`config.mk`:
```
export PLATFORM = asap7
export DESIGN_NAME = countdown_timer
export DESIGN_NICKNAME = d
export VERILOG_FILES = /design/src/rtl/countdown_timer.sv
export SDC_FILE = /design/constraint.sdc
export NUM_CORES = 1
export LEC_CHECK = 0
export ABC_AREA = 1
export BUFFER_PORTS_ARGS = -buffer_cell BUFx2_ASAP7_75t_R
export CORE_MARGIN = 1.2
export CORE_UTILIZATION = 47
export CORNER = WC
export CTS_BUF_LIST = BUFx4_ASAP7_75t_R
export CTS_CLUSTER_DIAMETER = 50
export DETAILED_ROUTE_END_ITERATION = 12
export PLACE_DENSITY = 0.72
export SYNTH_ARGS = -nofsm -noshare
export SYNTH_HDL_FRONTEND = slang
export SYNTH_SLANG_ARGS = --single-unit
```
`constraint.sdc`:
```
# times in ps, capacitances in fF
create_clock -name clk -period 700 [get_ports clk]
set_input_delay 210 -clock clk [delete_from_list [all_inputs] [get_ports clk]]
set_output_delay 210 -clock clk [all_outputs]
set_load 1 [all_outputs]
```
`src/rtl/countdown_timer.sv`:
```
// Microwave cook-time keeper: three BCD digits (M:ST), keypad entry,
// once-per-second countdown while cooking, door interlock, end-of-cook pulse.
module countdown_timer #(
  parameter int TICKS_PER_SEC = 100
) (
  input  logic       clk,
  input  logic       reset,
  input  logic       digit_valid,
  input  logic [3:0] digit,
  input  logic       start,
  input  logic       stop,
  input  logic       clear,
  input  logic       door_closed,
  output logic [3:0] sec_unidades,
  output logic [3:0] sec_dezenas,
  output logic [3:0] minutos,
  output logic       magnetron_on,
  output logic       done
);

  // state | meaning
  // IDLE  | time entry via keypad, magnetron off
  // COOK  | counting down, magnetron on
  // PAUSE | stopped or door opened mid-cook, digits and prescaler frozen
  typedef enum logic [1:0] {IDLE, COOK, PAUSE} state_t;

  localparam int PW = (TICKS_PER_SEC > 2) ? $clog2(TICKS_PER_SEC) : 1;
  localparam logic [PW-1:0] PRESC_LAST = PW'(TICKS_PER_SEC - 1);

  state_t        state, state_nxt;
  logic [PW-1:0] presc, presc_nxt;
  logic [3:0]    uni_nxt, dez_nxt, min_nxt;
  logic          done_nxt;

  logic [3:0]    dec_u, dec_d, dec_m;
  logic          dec_zero, time_zero, halt;

  assign time_zero = (minutos == 4'd0) && (sec_dezenas == 4'd0) && (sec_unidades == 4'd0);
  assign halt      = stop || !door_closed;

  // One-second decrement with borrow; tens above 5 count down like any other digit.
  always_comb begin
    dec_u = sec_unidades;
    dec_d = sec_dezenas;
    dec_m = minutos;
    if (sec_unidades != 4'd0) begin
      dec_u = sec_unidades - 4'd1;
    end else if (sec_dezenas != 4'd0) begin
      dec_d = sec_dezenas - 4'd1;
      dec_u = 4'd9;
    end else if (minutos != 4'd0) begin
      dec_m = minutos - 4'd1;
      dec_d = 4'd5;
      dec_u = 4'd9;
    end
    dec_zero = (dec_m == 4'd0) && (dec_d == 4'd0) && (dec_u == 4'd0);
  end

  // Next-state and next-register values; priority clear > stop/door > start > digit.
  always_comb begin
    state_nxt = state;
    presc_nxt = presc;
    uni_nxt   = sec_unidades;
    dez_nxt   = sec_dezenas;
    min_nxt   = minutos;
    done_nxt  = 1'b0;
    case (state)
      IDLE: begin
        if (clear) begin
          uni_nxt = 4'd0;
          dez_nxt = 4'd0;
          min_nxt = 4'd0;
        end else if (halt) begin
          // door open or stop asserted: nothing to do while idle
        end else if (start) begin
          if (!time_zero) begin
            state_nxt = COOK;
            presc_nxt = '0;
          end
        end else if (digit_valid && (digit <= 4'd9)) begin
          min_nxt = sec_dezenas;
          dez_nxt = sec_unidades;
          uni_nxt = digit;
        end
      end
      COOK: begin
        if (clear) begin
          state_nxt = IDLE;
          uni_nxt   = 4'd0;
          dez_nxt   = 4'd0;
          min_nxt   = 4'd0;
        end else if (halt) begin
          state_nxt = PAUSE;
        end else if (presc != PRESC_LAST) begin
          presc_nxt = presc + 1'b1;
        end else begin
          presc_nxt = '0;
          uni_nxt   = dec_u;
          dez_nxt   = dec_d;
          min_nxt   = dec_m;
          if (dec_zero) begin
            state_nxt = IDLE;
            done_nxt  = 1'b1;
          end
        end
      end
      PAUSE: begin
        if (clear || stop) begin
          state_nxt = IDLE;
          uni_nxt   = 4'd0;
          dez_nxt   = 4'd0;
          min_nxt   = 4'd0;
        end else if (start && door_closed) begin
          state_nxt = COOK;
        end
      end
      default: begin
        state_nxt = IDLE;
      end
    endcase
  end

  // State, prescaler and all outputs registered; reset clears everything at once.
  always_ff @(posedge clk or posedge reset) begin
    if (reset) begin
      state        <= IDLE;
      presc        <= '0;
      sec_unidades <= 4'd0;
      sec_dezenas  <= 4'd0;
      minutos      <= 4'd0;
      magnetron_on <= 1'b0;
      done         <= 1'b0;
    end else begin
      state        <= state_nxt;
      presc        <= presc_nxt;
      sec_unidades <= uni_nxt;
      sec_dezenas  <= dez_nxt;
      minutos      <= min_nxt;
      magnetron_on <= (state_nxt == COOK);
      done         <= done_nxt;
    end
  end

endmodule

```
==> flow_summary.yaml, run 1 <==
sta:
  slew_viol_final: 0
  rsz0062_at_grt: "no"
  finalCriticalPeriod_ps: 535.0
  post-route-period-util: 0.7642
  clock.fmax_ghz: 1.869
  hold_viol_final: 0
  tightest_slew_ps: 194.6
  worst_slack_ps: 165.0
  setup_viol: 0
  fin_worst_skew_ps: 5.523
  max_slew_margin: 0.3919
  finalSetupTns_ps: 0
critical_path:
  crit_slowest_cell: "DFFASRHQNx1"
  critical_path.top_delay_family: "flip-flops"
  rr_worst_depth: 8
  worst_setup_path_end_kind: "primary output"
  slowest_delay_ps: 148
  critPathBufInv: 2
  worstPathArrival_ps: 325
  cp_cell_sequence: "INVx1 -> BUFx2"
  start_kind: "flop"
  crit_cells: 2
  required_ps: 490
  cp_max_fo: 5
  crit_type: "reg -> out"
min_path:
  worstHoldPathType: "reg -> reg"
  hold_depth: 1
global_route:
  grt_overflow_total: 0
  grt_first_pass_wirelength_um: 846
  grt_usage: 0.06349
  grt_pass1_vias: 1828
  busiest_layer: "M2"
  use_m4: 0.01442
  grt_max_degree: 24
  m3_usage: 0.1194
  gr-usage-m2: 0.1583
clock_network:
  cts_hold_buf: 0
  cts_buffers: 3
  clk_pin_slew_ps: 40
  cts_resized: 0
  cts.sinks: 22
  ctsRootBufferMaster: "BUFx4"
  htreeDepth: 1
  cts_tree: "built"
  cts_setup_buffers: 0
  clock_path_buffers: 2
  clk-insertion-delay-late_ps: 77
pwr:
  peakVddDrop_uv: 903.3
  p_per_area_nw_per_um2: 3248
  leakage_nw: 280.9
routing:
  ant_nets: 0
  routed_wl_um: 495
  drc: 0
  drt-initial-drc-count: 38
  drt-m2-wl_um: 215
  dr.pass1.iters: 2
  viasPerCell: 6.116
  dr_wl_m4_um: 35
  detail_route.wl_per_cell_um: 1.509
  wl_m3_um: 231
  vias: 2006
final_layout:
  nNetsFinal: 284
  syn_to_final_growth_pct: 13.22
  final_common_cell: "INVx1"
  multi_input_area_sq_um: 16.90
  layout_common_cells: "INVx1, NAND2x1, NOR2x1"
  final.fill_count: 355
  ff_latch_area_sq_um: 8.340
  drive_above_1_share: 0.2500
  final_cells: 328
  insertedDiodeCount: 0
floorplanning:
  io_pins: 25
  core_sq_um: 58.38
  die_y_um: 10.17
  row_count: 28
  die_w_um: 10.17
  start_util: 0.4855
  dieArea_sq_um: 103.3
outcome:
  status: "complete, no violations"
synthesis:
  synth_top_area_share: 0.2942
  ys_warn_count: 1
  synth_seq_area_share: 0.2942
  syn_inst: 231
  netlist_top_cells_area: "DFFASRHQNx1, NAND2x1, NOR2x1, AOI21x1, INVx1"
  syn_area_per_cell_sq_um: 0.1227
  synth_seq_cells: 22
  syn_area_sq_um: 28.34
  synth_top_area_cell: "DFFASRHQNx1"
  ys_types: 31
placement:
  gp_congestion: 0.5412
  placedCellCount: 324
  port-buffer-count: 24
  pre_cts_ws_ps: 136.2
  dpl.hpwl_um: 405
run:
  cap_violations: 0
-- worst register-to-register path: cells and delay by family, from the launching register on --
kind | cells | stage delay (ps)
and+or+nand+nor | 4 | 200
AOI/OAI and AO/OA | 2 | 76
DFF | 1 | 118
buffers and inverters | 2 | 75
-- cell type report --
type | count | area share
clock buffer | 3 | 0.009541
clock inverter | 1 | 0.001817
inverter | 45 | 0.06452
multi-input combinational | 154 | 0.5266
sequential | 22 | 0.2599
tap | 56 | 0.05089
tie | 22 | 0.02999
timing repair buffer | 25 | 0.05679
-- flip-flops by register name (all words and copies together), names as in the netlist --
signal,flops
presc,7
minutos,4
sec_dezenas,4
sec_unidades,4
done,1
magnetron_on,1
state,1
-- synthesized netlist by cell type --
| master | n |
|---|---|
| AOI21x1 | 15 |
| INVx1 | 38 |
| NAND2x2 | 2 |
| AND2x4 | 1 |
| TIEHIx1 | 1 |
| AND2x2 | 4 |
| AO221x1 | 1 |
| BUFx2 | 2 |
| NOR3x1 | 5 |
| NAND3x2 | 2 |
| AO21x1 | 5 |
| AND3x1 | 6 |
| NOR2x1 | 26 |
| AOI22x1 | 10 |
| NAND2x1 | 30 |
| AOI211x1 | 1 |
| AO21x2 | 1 |
| XNOR2x2 | 1 |
| AO32x1 | 1 |
| AO22x1 | 1 |
| OAI21x1 | 11 |
| BUFx3 | 3 |
| BUFx6f | 4 |
| NAND3x1 | 4 |
| DFFASRHQNx1 | 22 |
| OA22x2 | 1 |
| OR3x1 | 6 |
| INVx2 | 7 |
| XOR2x2 | 1 |
| OA21x2 | 16 |
| NOR2x2 | 3 |
-- worst paths after layout --
kind / startpoint / endpoint / slack [ps]
worst max-delay path: sec_unidades[2] / sec_unidades[2] / 165
worst min-delay path: presc[6] / presc[6] / 83
worst max register to register: state[1] / minutos[0] / 202
worst min register to register: presc[6] / presc[6] / 83
max in group asynchronous: reset / minutos[2] / 436
min in group asynchronous: reset / presc[4] / 146
-- metal layers --
layer / up-vias / share of wire
M1: 798 / -
M2: 1099 / 0.43
M3: 92 / 0.47
M4: 17 / 0.071
M5: 0 / 0.024
M6: 0 / 0
M7: - / 0
-- cells by family after synthesis --
logic type / synth area share
XOR/XNOR: 0.01132
buffers and inverters: 0.1080
other: 0.001543
AO/OA/AOI/OAI: 0.2603
AND/OR/NAND/NOR: 0.3246
flip-flops: 0.2942
-- report_power, final --
part / switching [mW] / internal (mW)
clock network: 0.00949 / 0.00638
logic: 0.0309 / 0.0210
registers: 0.00754 / 0.0287
total: 0.0479 / 0.0561
-- per-stage QoR --
stage               utilization  area, sq um  hold slack [ps]  power (mW)
floorplan                     -        29.26            79.04     0.08280
global placement         0.5435        31.73            82.63     0.08900
detailed placement       0.5435        31.73            83.66     0.08930
CTS                      0.5497        32.09            83.32      0.1051
global route             0.5497        32.09            88.37      0.1094
finish                   0.5497        32.09            83.46      0.1042
No activity file was read; power rests on OpenSTA's default activity.
==> run 2: changes to the inputs <==
Settings changed: PLACE_DENSITY 0.72 to 0.75.
Clock period 700 ps to 460 ps, I/O delays scaled along.
==> flow_summary.yaml, run 2 (synthesis gave the netlist of run 1 again) <==
outcome:
  status: "complete, no violations"
floorplanning:
  io_pins: 25
  start_util: 0.4855
  die_w_um: 10.17
  die_y_um: 10.17
  row_count: 28
  dieArea_sq_um: 103.3
  core_sq_um: 58.38
pwr:
  peakVddDrop_uv: 1258
  p_sw_frac: 0.4464
  p_clk_frac: 0.135
  seq_power_share: 0.298
  p_int_mw: 0.09258
  power_mw: 0.1678
  p_switching_mw: 0.07491
  p_per_area_nw_per_um2: 4840
  combPwrFrac: 0.567
  leakage_nw: 332.1
final_layout:
  insertedDiodeCount: 0
  ff_latch_area_sq_um: 8.340
  final.fill_count: 344
  final_common_cell: "BUFx2"
  multi_input_area_sq_um: 16.90
  nNetsFinal: 315
  syn_to_final_growth_pct: 22.32
  final_cells: 358
  layout_common_cells: "BUFx2, INVx1, NAND2x1"
  drive_above_1_share: 0.3245
  largest_register_ffs: 7
  regMostFlops: "presc"
  fin_area_sq_um: 34.67
  utilization: 0.5939
sta:
  setup_viol: 0
  max_slew_margin: 0.4596
  post-route-period-util: 0.9780
  fin_worst_skew_ps: 4.912
  tightest_slew_ps: 172.9
  clock.fmax_ghz: 2.223
  finalCriticalPeriod_ps: 449.9
  worst_hold_slack_ps: 83.31
  hold_viol_final: 0
  worst_slack_ps: 10.13
  slew_viol_final: 0
  finalSetupTns_ps: 0
  rsz0062_at_grt: "no"
placement:
  gp_congestion: 0.5541
  placedCellCount: 349
  placed_cell_area_sq_um: 33.83
  dpl.hpwl_um: 456.5
  port-buffer-count: 24
  pre_cts_ws_ps: 2.141
clock_network:
  clk-insertion-delay-late_ps: 76
  cts_tree: "built"
  htreeDepth: 1
  ctsRootBufferMaster: "BUFx4"
  clk_pin_slew_ps: 35
  cts.sinks: 22
  cts_hold_buf: 0
  clock_path_buffers: 2
  cts_buffers: 3
global_route:
  grt_max_degree: 13
  grt_overflow_total: 0
  grt_first_pass_wirelength_um: 905
  grt_usage: 0.06826
  grt_pass1_vias: 2130
run:
  cap_violations: 0
critical_path:
  crit_type: "reg -> out"
  required_ps: 322
  slowest_delay_ps: 121
  crit_top_cell: "BUFx2"
  critical_path.top_delay_family: "flip-flops"
  cp_cell_sequence: "BUFx2 -> INVx1 -> BUFx2"
  crit_slowest_cell: "DFFASRHQNx1"
  worstPathArrival_ps: 312
  start_kind: "flop"
  cp_max_fo: 3
  critPathBufInv: 3
  worst_setup_path_end_kind: "primary output"
min_path:
  worstHoldPathType: "reg -> reg"
routing:
  vias: 2116
  routed_wl_um: 543
  viasPerCell: 5.911
  drt-initial-drc-count: 15
  dr.pass1.iters: 3
  drc: 0
  detail_route.wl_per_cell_um: 1.517
  ant_nets: 0
## run 2: area by class of cell
cell class	count	share of cell area
clock buffers	3	0.008831
inverters	45	0.05971
multi-input cells	154	0.4874
flip-flops and latches	22	0.2405
well taps	56	0.04710
tie cells	22	0.02775
repair buffers	56	0.1287
## run 2: per-layer routing
metal  GRT usage  up-vias  routed length, um
M2        0.1401     1148                195
M3        0.1560       91                291
M7             0        -                  0
M4       0.01763       18                 40
M6             0        0                  0
M1             -      859                  -
M5       0.01332        0                 15
## run 2: timing repair
| item | in CTS | in global routing |
|---|---|---|
| pin swaps | 0 | 2 |
| setup buffers | 3 | 3 |
| setup endpoints to repair | 2 | 2 |
| cloned | 0 | 0 |
| gates resized for setup | 0 | 0 |
## run 2: final timing paths
kind | to | slack, ps | cells after the start | start
max | sec_unidades[1] | 10 | 3 | sec_unidades[1]
min | presc[6] | 83 | 1 | presc[6]
max reg2reg | minutos[3] | 21 | 10 | sec_dezenas[1]
min reg2reg | presc[6] | 83 | 1 | presc[6]
max in group asynchronous | presc[6] | 246 | 3 | reset
min in group asynchronous | sec_unidades[2] | 100 | 2 | reset
## run 2: power by group through the flow
stage          logic, mW  clock network [mW]  registers (mW)
3_5_place_dp      0.0904                   0          0.0529
4_1_cts           0.0933              0.0225          0.0509
2_1_floorplan     0.0737                   0          0.0522
6_report          0.0951              0.0226          0.0500
5_1_grt            0.100              0.0237          0.0505
3_3_place_gp      0.0898                   0          0.0527
